<file path="config.mk">
export PLATFORM = asap7
export DESIGN_NAME = vrf_bank_arbiter
export DESIGN_NICKNAME = d
export VERILOG_FILES = /design/src/rtl/vrf_bank_arbiter.sv
export SDC_FILE = /design/constraint.sdc
export NUM_CORES = 1
export LEC_CHECK = 0
export CORE_AREA = 2.5 2.5 43.3 43.5
export CORNER = BC
export CTS_BUF_LIST = BUFx16f_ASAP7_75t_R
export CTS_CLUSTER_DIAMETER = 5
export DETAILED_ROUTE_END_ITERATION = 8
export DIE_AREA = 0 0 45.8 46
export DONT_BUFFER_PORTS = 1
export GPL_TIMING_DRIVEN = 0
export SLEW_MARGIN = 25
export SYNTH_ARGS = -nofsm -noshare
export SYNTH_HDL_FRONTEND = slang
export SYNTH_SLANG_ARGS = --single-unit
</file>
<file path="constraint.sdc">
# times in ps, capacitances in fF
create_clock -name clk -period 510 [get_ports clk]
set_input_delay 102 -clock clk [delete_from_list [all_inputs] [get_ports clk]]
set_output_delay 102 -clock clk [all_outputs]
set_load 10 [all_outputs]
</file>
<file path="src/rtl/vrf_bank_arbiter.sv">
// ---------------------------------------------------------------------------
// vrf_bank_arbiter
// Round-robin arbiter that shares one dual-port vector register-file bank RAM
// among NUM_REQ lane requesters. Port A carries one read or write per cycle.
// Port B carries one extra read per cycle. Read data returns with the owning
// requester ID one cycle after the grant, which matches the RAM's registered
// output latency.
// ---------------------------------------------------------------------------
module vrf_bank_arbiter #(
  parameter int NUM_REQ = 4,
  parameter int IDW     = 2,
  parameter int AW      = 9,
  parameter int DW      = 128
) (
  input  logic                  clk,
  input  logic                  resetn,

  // Requester side
  input  logic [NUM_REQ-1:0]    req_valid,
  input  logic [NUM_REQ-1:0]    req_we,
  input  logic [NUM_REQ*AW-1:0] req_addr,
  input  logic [NUM_REQ*DW-1:0] req_wdata,
  output logic [NUM_REQ-1:0]    req_ack,

  // Response side
  output logic                  rsp_a_valid,
  output logic [IDW-1:0]        rsp_a_id,
  output logic [DW-1:0]         rsp_a_data,
  output logic                  rsp_b_valid,
  output logic [IDW-1:0]        rsp_b_id,
  output logic [DW-1:0]         rsp_b_data,

  // RAM wrapper side
  output logic [AW-1:0]         ram_address_a,
  output logic                  ram_wren_a,
  output logic [DW-1:0]         ram_data_a,
  output logic                  ram_rden_a,
  output logic [AW-1:0]         ram_address_b,
  output logic                  ram_rden_b,
  output logic                  ram_wren_b,
  output logic [DW-1:0]         ram_data_b,
  input  logic [DW-1:0]         ram_out_a,
  input  logic [DW-1:0]         ram_out_b
);

  // -------------------------------------------------------------------------
  // State
  // -------------------------------------------------------------------------
  logic [IDW-1:0] rr_ptr_q,      rr_ptr_d;
  logic           rsp_a_valid_q, rsp_a_valid_d;
  logic [IDW-1:0] rsp_a_id_q,    rsp_a_id_d;
  logic           rsp_b_valid_q, rsp_b_valid_d;
  logic [IDW-1:0] rsp_b_id_q,    rsp_b_id_d;

  // -------------------------------------------------------------------------
  // Combinational signals
  // -------------------------------------------------------------------------
  logic [AW-1:0]  addr_s  [NUM_REQ];
  logic [DW-1:0]  wdata_s [NUM_REQ];

  logic           w0_found_s;
  logic [IDW-1:0] w0_idx_s;
  logic           w0_we_s;
  logic           w1_found_s;
  logic [IDW-1:0] w1_idx_s;
  logic           hazard_s;
  logic           w1_grant_s;

  // Split the packed request buses into per-requester address and data
  always_comb begin
    for (int i = 0; i < NUM_REQ; i++) begin
      addr_s[i]  = req_addr[i*AW +: AW];
      wdata_s[i] = req_wdata[i*DW +: DW];
    end
  end

  // Round-robin search from rr_ptr. W0 is the first valid requester.
  // W1 is the first valid read that comes strictly after W0 in the same order.
  always_comb begin
    logic           seen0_v;
    logic           seen1_v;
    logic           sel0_v;
    logic           sel1_v;
    logic [IDW-1:0] ord_v;
    seen0_v  = 1'b0;
    seen1_v  = 1'b0;
    sel0_v   = 1'b0;
    sel1_v   = 1'b0;
    ord_v    = {IDW{1'b0}};
    w0_idx_s = {IDW{1'b0}};
    w1_idx_s = {IDW{1'b0}};
    for (int k = 0; k < NUM_REQ; k++) begin
      // The requester count is a power of two, so the wrap is free.
      ord_v    = rr_ptr_q + IDW'(k);
      sel0_v   = req_valid[ord_v] & ~seen0_v;
      // W1 must come after W0, so only seen0_v from earlier positions counts.
      sel1_v   = req_valid[ord_v] & ~req_we[ord_v] & seen0_v & ~seen1_v;
      w0_idx_s = w0_idx_s | (sel0_v ? ord_v : {IDW{1'b0}});
      w1_idx_s = w1_idx_s | (sel1_v ? ord_v : {IDW{1'b0}});
      seen0_v  = seen0_v | sel0_v;
      seen1_v  = seen1_v | sel1_v;
    end
    w0_found_s = seen0_v;
    w1_found_s = seen1_v;
  end

  // Decide whether W1 actually gets port B.
  // A port-B read of the address being written on port A is held for a cycle,
  // so that it sees the new data instead of racing the write.
  always_comb begin
    w0_we_s    = w0_found_s & req_we[w0_idx_s];
    hazard_s   = w0_we_s & w1_found_s & (addr_s[w1_idx_s] == addr_s[w0_idx_s]);
    w1_grant_s = w1_found_s & ~hazard_s;
  end

  // Drive the grant acknowledges. All acks are forced low while in reset.
  always_comb begin
    req_ack = {NUM_REQ{1'b0}};
    for (int i = 0; i < NUM_REQ; i++) begin
      req_ack[i] = resetn &
                   ((w0_found_s & (w0_idx_s == IDW'(i))) |
                    (w1_grant_s & (w1_idx_s == IDW'(i))));
    end
  end

  // Drive the RAM ports. Port B is read-only, so its write side is tied off.
  always_comb begin
    ram_address_a = addr_s[w0_idx_s];
    ram_data_a    = wdata_s[w0_idx_s];
    ram_wren_a    = resetn & w0_we_s;
    ram_rden_a    = resetn & w0_found_s & ~w0_we_s;
    // When rden_b is low, the wrapper ignores this address.
    ram_address_b = addr_s[w1_idx_s];
    ram_rden_b    = resetn & w1_grant_s;
    ram_wren_b    = 1'b0;
    ram_data_b    = {DW{1'b0}};
  end

  // Next-state logic for the pointer and the response tags.
  // The pointer moves past the last requester served. It holds while idle.
  always_comb begin
    rr_ptr_d      = w0_found_s ?
                    ((w1_grant_s ? w1_idx_s : w0_idx_s) + {{(IDW-1){1'b0}}, 1'b1}) :
                    rr_ptr_q;
    rsp_a_valid_d = w0_found_s & ~w0_we_s;
    rsp_a_id_d    = w0_idx_s;
    rsp_b_valid_d = w1_grant_s;
    rsp_b_id_d    = w1_idx_s;
  end

  // Registers with synchronous active-low reset
  always_ff @(posedge clk) begin
    if (!resetn) begin
      rr_ptr_q      <= {IDW{1'b0}};
      rsp_a_valid_q <= 1'b0;
      rsp_a_id_q    <= {IDW{1'b0}};
      rsp_b_valid_q <= 1'b0;
      rsp_b_id_q    <= {IDW{1'b0}};
    end else begin
      rr_ptr_q      <= rr_ptr_d;
      rsp_a_valid_q <= rsp_a_valid_d;
      rsp_a_id_q    <= rsp_a_id_d;
      rsp_b_valid_q <= rsp_b_valid_d;
      rsp_b_id_q    <= rsp_b_id_d;
    end
  end

  // Response outputs. Data passes straight through from the RAM's registered outputs.
  always_comb begin
    rsp_a_valid = rsp_a_valid_q;
    rsp_a_id    = rsp_a_id_q;
    rsp_a_data  = ram_out_a;
    rsp_b_valid = rsp_b_valid_q;
    rsp_b_id    = rsp_b_id_q;
    rsp_b_data  = ram_out_b;
  end

endmodule

</file>
==> results of run 1 <==
==> through the flow <==
stage / TNS (ps) / utilization / hold slack [ps]
global route: -396.8 / 0.09889 / 99.73
finish: -360.4 / 0.09889 / 100.3
detailed placement: -4118 / 0.09596 / 115.6
global placement: -4273 / 0.09596 / 115.5
floorplan: -224.0 / - / 106.7
CTS: -380.7 / 0.09770 / 95.54
==> cell usage in the layout (no fill, tap or decap), types with 2 or more instances in the layout <==
master | synthesis | layout
AND2x2 | 452 | 447
AND2x4 | 1 | 6
AND3x1 | 17 | 17
AND4x1 | 16 | 16
AO21x1 | 148 | 141
AO21x2 | 1 | 8
AO221x1 | 24 | 23
AO32x1 | 13 | 12
AOI21x1 | 14 | 14
BUFx12f | 1 | 5
BUFx16f | 0 | 3
BUFx2 | 498 | 474
BUFx3 | 4 | 35
BUFx4f | 1 | 2
BUFx6f | 4 | 15
DFFHQNx1 | 8 | 7
INVx1 | 29 | 29
NAND2x1 | 23 | 21
NAND2x2 | 0 | 2
NAND3x1 | 2 | 2
NOR2x1 | 7 | 7
OA211x2 | 17 | 17
OA21x2 | 150 | 150
OAI21x1 | 2 | 2
OR2x2 | 3 | 3
OR3x1 | 142 | 142
OR4x1 | 10 | 10
OR5x1 | 3 | 3
TIELOx1 | 1 | 129
XNOR2x2 | 10 | 10
==> critical path, cell delays in order <==
cell     delay (ps)
BUFx3            16
OR5x1            32
OA211x2          31
AND3x4           21
BUFx6f           15
BUFx6f           13
AND4x1           11
OR5x1            25
OA33x2           46
XNOR2x1          22
OA211x2          29
AND5x2           21
AOI22x1          20
AND2x4           24
AO33x2           43
==> layout make-up <==
cell class | instances | share of cell area
buffer | 508 | 0.2380
clock buffer | 3 | 0.005862
inverter | 29 | 0.007727
multi-input combinational | 1067 | 0.6187
sequential | 8 | 0.01430
tap | 378 | 0.06715
tie | 129 | 0.03437
timing repair buffer | 23 | 0.01386
==> power by group through the flow <==
stage | logic [mW] | clock network [mW] | registers [mW]
final | 3.58 | 0.0678 | 0.0470
after global routing | 3.70 | 0.0695 | 0.0475
after CTS | 3.58 | 0.0684 | 0.0470
after detailed placement | 3.52 | 0 | 0.0466
after global placement | 3.50 | 0 | 0.0470
after floorplan | 2.91 | 0 | 0.0459
==> cells by family after synthesis <==
logic type | after synthesis
and+or+nand+nor | 680
buffers and inverters | 537
AOI/OAI and AO/OA | 376
xor gates and xnor gates | 11
DFF | 8
other | 1
==> synth_stat cells, drive strengths merged (2+ instances only) <==
master	instances	area (um^2)
AO32	13	1.516
AND3	18	1.589
NAND3	3	0.6124
NAND2	23	2.012
OR5	3	0.3499
INV	29	1.268
OA21	150	15.31
OAI21	2	0.2333
BUF	508	37.62
OR3	142	12.42
AO21	149	13.05
AOI21	14	1.633
OR4	10	1.021
OR2	3	0.2624
AND4	16	1.633
DFFHQN	8	2.333
XNOR2	11	1.779
AO221	24	3.499
OA211	17	1.983
AND2	453	39.69
NOR2	7	0.6124
==> path summary, 6_finish.rpt <==
path              depth (start not counted)         start           to
setup / recovery                         15  req_valid[3]   req_ack[0]
hold / removal                            3        resetn  rr_ptr_q[0]
setup reg to reg                         18   rr_ptr_q[1]  rr_ptr_q[0]
hold reg to reg                           4   rr_ptr_q[1]  rr_ptr_q[1]
==> sequential cells by signal, summed over array words and instances, names as in the netlist <==
signal,cells
rsp_b_id,2
rsp_a_valid,1
rr_ptr_q,2
rsp_b_valid,1
rsp_a_id,2
==> routing by layer <==
metal | vias up | wire, um | track usage
M6 | 2 | 83 | 0.003033
M7 | - | 0 | 0
M5 | 36 | 2733 | 0.07880
M4 | 972 | 4572 | 0.1279
M2 | 7984 | 4916 | 0.1483
M1 | 5185 | - | -
M3 | 2592 | 6880 | 0.1641
==> timing repair <==
item / 4_1_cts / 5_1_grt
setup buffers: 13 / 8
pin swaps: 14 / 19
cloned: 1 / 1
setup endpoints to repair: 118 / 79
hold buffers: 0 / 0
resized for setup: 23 / 40
==> results.toml, run 1 <==
[run_status]
outcome = "finished with violations"
violations = "setup timing"

[routing]
drtPass1Iterations = 6
ant_nets = 0
routed_wl_um = 19190
drc = 0
vias_per_cell = 7.819
vias = 16770
dr.first_iter.drc_count = 323
avgRoutedWirePerCell_um = 8.945

[timing]
fin_ws_ps = -84.25
relSlewSlack = 0.7133
fin_skew_ps = 0.8347
rsz0062_at_grt = "true"
final_max_slew_viol_count = 0
clock.fmax_ghz = 1.683
hold_viol = 0
period_needed_ps = 594.2
tightest_slew_ps = 91.75
fin_crit_sh = 1.165
setup_viol = 5

[place]
placedInstanceArea_um2 = 159.3
pre_cts_slack_ps = -112.7
hpwl_um = 18090
numPlacedInstances = 2119
portBuffers = 0
place_congestion = 0.6553

[global_route]
grt_usage = 0.1027
grt.overflow.total = 0
grt_start_max_net_pins = 12
grt_first_pass_wirelength_um = 21850
grt_pass1_vias = 14450

[clock_network]
clockBufferDepth = 2
htree_levels = 1
cts_tree = "built"
numCtsBuffers = 3
clock-sinks = 8
clk_pin_slew_ps = 6
cts_root_buffer = "BUFx16f"
insertion_delay_ps = 29

[min_path]
min_path_type = "in -> reg"

[run]
cap_violations = 0

[yosys]
yosys.area_share.adder = 0
netlist_instances = 1613
synth_compound_area_frac = 0.2710
synth_comb_area_leader = "simple AND/OR/NAND/NOR gates"
synth-simple-area-share = 0.4259
synth_cell_types = 40
ys_seq_area_frac = 0.01643
syn-cell-area_um2 = 142.0
syn_area_per_cell_um2 = 0.08804
ys_ff_latch = 8
yosys_warnings = 1
synthXorXnorAreaFrac = 0.01253
async_flop_share = 0
yosys_most_used_dff = "DFFHQNx1"

[layout]
n_fill_cell = 6527
layout-drive-gt1-share = 0.6718
fin_cells = 2145
finish.instance_area_um2 = 164.2
n_antenna_cell = 0
multi_input_area_um2 = 101.6
area_growth_pct = 15.60
seq_area_um2 = 2.347
fin_nets = 2583

[setup_path]
crit_path_start_kind = "input port"
worst_setup_path_end_kind = "output pin"
cp_data_required_time_ps = 408
critPathMaxFanout = 10
reg2reg_slack_ps = 56
cp_data_arrival_time_ps = 492
criticalPathCategory = "in -> out"

[floorplan]
dieArea_mm2 = 0.002107
rows = 151
die_y_um = 46
pin_count = 1358
dieWidth_um = 45.80
coreArea_mm2 = 0.001660
start_util = 0.08555

[power]
power_density_mw_per_mm2 = 22530
intPower_mw = 1.296
vdd_ir_drop_max_mv = 4.560
pwr-share-clk = 0.018
seqPwrFrac = 0.013
power_mw = 3.698
p_sw_mw = 2.402
pwr-share-comb = 0.969
p_sw_frac = 0.6495
leakage_nw = 119.8
Power figures use the tool's default switching activity.
==> inputs of run 2 (changes only) <==
CORE_AREA = 2.5 2.5 44.4 44.6   (was 2.5 2.5 43.3 43.5)
DIE_AREA = 0 0 46.9 47.1   (was 0 0 45.8 46)
MAX_ROUTING_LAYER = M5   (was unset)
==> run 2 against run 1 <==
The flow still finishes with violations (setup timing). Critical path depth increased by 2. Non-clock buffer count is 9 lower. Die area rose by 4.9%. Clock power barely moved. Utilization is 0.59 points lower. Design area decreased by 0.76%. Worst hold slack improved by 0.48 ps. Largest cell class unchanged. Clock skew down 0.51 ps. Critical endpoint unchanged. Global-route usage up 3.1 points. First-iteration DRC count down 17%. Sequential power about the same.
==> results.toml, run 2 (synthesized netlist as in run 1, its figures left out) <==
[power]
power_mw = 3.661
power_density_mw_per_mm2 = 22470
vdd_ir_drop_max_mv = 4.959
leakage_nw = 118.0

[timing]
rsz0062_at_grt = "true"
fin_tns_setup_ps = -375.4
fin_crit_sh = 1.170
tightest_slew_ps = 83.91
clock.fmax_ghz = 1.676
period_needed_ps = 596.6
relSlewSlack = 0.7378
fin_skew_ps = 0.3228
setup_viol = 5
hold_viol = 0
final_max_slew_viol_count = 0
fin_ws_ps = -86.56

[routing]
routed_wl_um = 20080
drc = 0
vias = 16470
dr.first_iter.drc_count = 269
vias_per_cell = 7.677
avgRoutedWirePerCell_um = 9.356
ant_nets = 0
drtPass1Iterations = 5

[run_status]
outcome = "finished with violations"
violations = "setup timing"

[setup_path]
worst_setup_path_end_kind = "output pin"
criticalPathCategory = "in -> out"
r2r-start = "rr_ptr_q[1]"
r2r_end = "rr_ptr_q[0]"
critPathMaxFanout = 6
cp_data_arrival_time_ps = 495
crit_path_start_kind = "input port"
reg2reg_slack_ps = 66
worst_r2r_path_depth = 16
cp_data_required_time_ps = 408

[place]
pre_cts_slack_ps = -112.5
hpwl_um = 19000
portBuffers = 0
place_congestion = 0.7327

[clock_network]
cts_root_buffer = "BUFx16f"
clk_pin_slew_ps = 6
clock-sinks = 8
insertion_delay_ps = 29
cts_tree = "built"
numCtsBuffers = 3
clockBufferDepth = 2
cts_hold_buf = 0
htree_levels = 1

[global_route]
grt_usage = 0.1335
top_usage_layer = "M3"
grt.overflow.total = 0
grt_start_max_net_pins = 11
use_m4 = 0.1186
grt_first_pass_wirelength_um = 22900
m2_usage = 0.1586
grt_pass1_vias = 14280
use_m3 = 0.1645

[min_path]
holdPathStages = 3
min_path_type = "in -> reg"
min_from = "resetn"
holdPathEnd = "rr_ptr_q[0]"

[layout]
n_fill_cell = 6794
fin_nets = 2574
n_antenna_cell = 0
layout-drive-gt1-share = 0.6667
area_growth_pct = 14.71
mostFrequentLayoutCells = "BUFx2 (476), AND2x2 (448), OA21x2 (150)"
layout_commonest_cell = "BUFx2"
multi_input_area_um2 = 101.4
seq_area_um2 = 2.347

[floorplan]
pin_count = 1358
rows = 155
coreArea_mm2 = 0.001751
die_y_um = 47.10
start_util = 0.08108
dieWidth_um = 46.90
dieArea_mm2 = 0.002209

[run]
cap_violations = 0
-- run 2: what timing repair did --
| action | 4_1_cts | 5_1_grt |
|---|---|---|
| resized for setup | 23 | 17 |
| setup endpoints to repair | 133 | 75 |
| gates cloned | 0 | 0 |
| pin swaps | 18 | 15 |
| setup buffers | 8 | 6 |
-- run 2: final cells by class --
type / count / area share
well taps: 388 / 0.06945
repair buffers: 14 / 0.008413
clock buffers: 3 / 0.005907
inverters: 29 / 0.007787
plain buffers: 508 / 0.2368
multi-input cells: 1067 / 0.6226
tie cells: 129 / 0.03464
flip-flops and latches: 8 / 0.01441
-- run 2: layer usage --
| layer | vias to the layer above | routed length, um | share of wire |
|---|---|---|---|
| M3 | 2421 | 7295 | 0.36 |
| M4 | 837 | 4450 | 0.22 |
| M2 | 8048 | 5598 | 0.28 |
| M6 | 0 | 0 | 0 |
| M1 | 5168 | - | - |
| M5 | 0 | 2732 | 0.14 |
| M7 | - | 0 | 0 |
-- run 2: report_power, final --
group	internal (mW)	leakage, nW	switching (mW)
clock network	0.0533	0.978	0.0145
registers	0.0405	1.33	0.00653
logic	1.17	116	2.38
-- run 2: worst max path at each step --
| stage | from | endpoint | slack, ps | depth (start not counted) |
|---|---|---|---|---|
| final | req_valid[0] | req_ack[0] | -87 | 17 |
| after global routing | req_valid[1] | req_ack[0] | -96 | 17 |
| after CTS | req_valid[0] | req_ack[0] | -94 | 17 |
| after detailed placement | req_valid[1] | req_ack[0] | -112 | 16 |
| after global placement | req_valid[1] | req_ack[0] | -112 | 16 |
| after floorplan | req_valid[1] | req_ack[0] | -65 | 16 |
-- run 2: through the flow --
stage | util | area (um^2) | hold slack [ps] | std cells
6_report | 0.09301 | 162.9 | 100.8 | 2146
5_1_grt | 0.09301 | 162.9 | 100.4 | 2146
4_1_cts | 0.09245 | 161.9 | 95.20 | 2140
3_5_place_dp | 0.09111 | 159.6 | 114.5 | 2129
3_3_place_gp | 0.09111 | 159.6 | 115.0 | 2129
2_1_floorplan | - | 148.3 | 106.7 | 1741
-- run 2: critical path, cell delays in order --
cell	delay (ps)
BUFx12f	12
OR2x2	18
OR4x1	24
OA211x2	28
AND3x4	21
BUFx6f	14
AND2x4	15
OR4x1	29
BUFx6f	18
BUFx6f	14
OR4x1	22
OA21x2	26
XNOR2x2	25
AND3x1	20
AOI22x1	17
AND2x4	26
AO33x2	46
==> inputs of run 3 (changes only) <==
PLACE_DENSITY = 0.3   (was unset)
SKIP_LAST_GASP = 1   (was unset)
==> run 3 against run 2 <==
The flow still finishes with violations (setup timing). Setup slack better by 6.1 ps. Clock skew shrank 0.058 ps. Register-to-register slack better by 4 ps. Critical path depth is 1 lower. Design area rose by 0.48%. Die area unchanged. Worst hold slack improved by 1.2 ps. Sequential power about the same. Wire length decreased by 18%. Global-route usage is 2.5 points lower.
==> results.toml, run 3 (synthesized netlist as in run 1, its figures left out) <==
[run_status]
outcome = "finished with violations"
violations = "setup timing"

[power]
power_density_mw_per_mm2 = 21970
seqPwrFrac = 0.013
p_sw_mw = 2.331
power_mw = 3.597
pwr-share-comb = 0.968
p_sw_frac = 0.6480
vdd_ir_drop_max_mv = 3.321
leakage_nw = 118.9
intPower_mw = 1.266
pwr-share-clk = 0.019

[place]
placedInstanceArea_um2 = 159.6
place_congestion = 0.6450
numPlacedInstances = 2129
pre_cts_slack_ps = -114.8
hpwl_um = 15320
portBuffers = 0

[global_route]
top_usage_layer = "M2"
grt_first_pass_wirelength_um = 19290
grt.overflow.total = 0
grt_pass1_vias = 14220
m2_usage = 0.1329
use_m4 = 0.09184
grt_usage = 0.1087
use_m3 = 0.1313
grt_start_max_net_pins = 11

[routing]
avgRoutedWirePerCell_um = 7.621
routed_wl_um = 16410
drc = 0
dr.first_iter.drc_count = 283
drtPass1Iterations = 4
ant_nets = 0
vias = 15720
vias_per_cell = 7.301

[floorplan]
rows = 155
pin_count = 1358
dieArea_mm2 = 0.002209
start_util = 0.08108
dieWidth_um = 46.90
die_y_um = 47.10
coreArea_mm2 = 0.001751

[timing]
tightest_slew_ps = 93.55
fin_tns_setup_ps = -350.8
fin_skew_ps = 0.2650
clock.fmax_ghz = 1.693
final_max_slew_viol_count = 0
period_needed_ps = 590.5
fin_crit_sh = 1.158
setup_viol = 5
whs_ps = 102.0
rsz0062_at_grt = "true"
fin_ws_ps = -80.50
hold_viol = 0
relSlewSlack = 0.7077

[layout]
area_growth_pct = 15.27
n_antenna_cell = 0
fin_cells = 2153
n_fill_cell = 6993
fin_nets = 2581
mostFrequentLayoutCells = "BUFx2 (476), AND2x2 (447), OA21x2 (150)"
layout-drive-gt1-share = 0.6686
postLayoutCoreUtil = 0.09346
finish.instance_area_um2 = 163.7
layout_commonest_cell = "BUFx2"

[setup_path]
criticalPathCategory = "in -> out"
critPathMaxFanout = 8
cp_data_arrival_time_ps = 489
cp_data_required_time_ps = 408
worst_setup_path_end_kind = "output pin"
crit_path_start_kind = "input port"

[min_path]
min_path_type = "in -> reg"

[clock_network]
cts_tree = "built"
numCtsBuffers = 3
cts_root_buffer = "BUFx16f"
clock-sinks = 8
insertion_delay_ps = 29
clockBufferDepth = 2
clk_pin_slew_ps = 6
htree_levels = 1
cts_hold_buf = 0

[run]
cap_violations = 0
## run 3: layout make-up
class,count,area (um^2),share of cell area
well taps,388,11.31,0.06912
inverters,29,1.268,0.007749
tie cells,129,5.642,0.03447
plain buffers,508,38.80,0.2370
multi-input cells,1067,101.5,0.6199
repair buffers,21,1.881,0.01149
flip-flops and latches,8,2.347,0.01434
clock buffers,3,0.9623,0.005879
## run 3: layer usage
layer | up-vias | wire length, um
M5 | 0 | 2433
M4 | 794 | 3359
M2 | 7805 | 4809
M6 | 0 | 0
M1 | 5181 | -
M3 | 1938 | 5807
M7 | - | 0
## run 3: worst paths after layout
check / cells past startpoint / from / endpoint / slack [ps]
worst max-delay path: 16 / req_valid[1] / req_ack[0] / -81
worst min-delay path: 4 / resetn / rr_ptr_q[0] / 102
worst max register to register: 17 / rr_ptr_q[1] / rr_ptr_q[0] / 69
worst min register to register: 4 / rr_ptr_q[1] / rr_ptr_q[1] / 115
## run 3: critical path: stages
cell and delay (ps):
BUFx12f 10, OR2x2 17, OR4x1 24, OA211x2 29
AND3x4 21, BUFx6f 15, AND2x4 15, OR4x1 31
BUFx6f 19, OR4x1 23, OA21x2 25, XNOR2x2 28
AND5x2 27, AOI22x1 15, AND2x6 26, AO33x2 44
## run 3: repair_timing
item / in CTS / in global routing
gates resized for setup: 29 / 16
pin swaps: 13 / 14
gates cloned: 1 / 0
setup buffers: 14 / 6
setup endpoints to repair: 133 / 61
## run 3: power groups by stage
| stage | combinational (mW) | clock [mW] | sequential (mW) |
|---|---|---|---|
| after detailed placement | 3.48 | 0 | 0.0475 |
| after global placement | 3.48 | 0 | 0.0478 |
| after CTS | 3.53 | 0.0678 | 0.0479 |
| after floorplan | 2.91 | 0 | 0.0459 |
| final | 3.48 | 0.0671 | 0.0470 |
| after global routing | 3.63 | 0.0692 | 0.0478 |
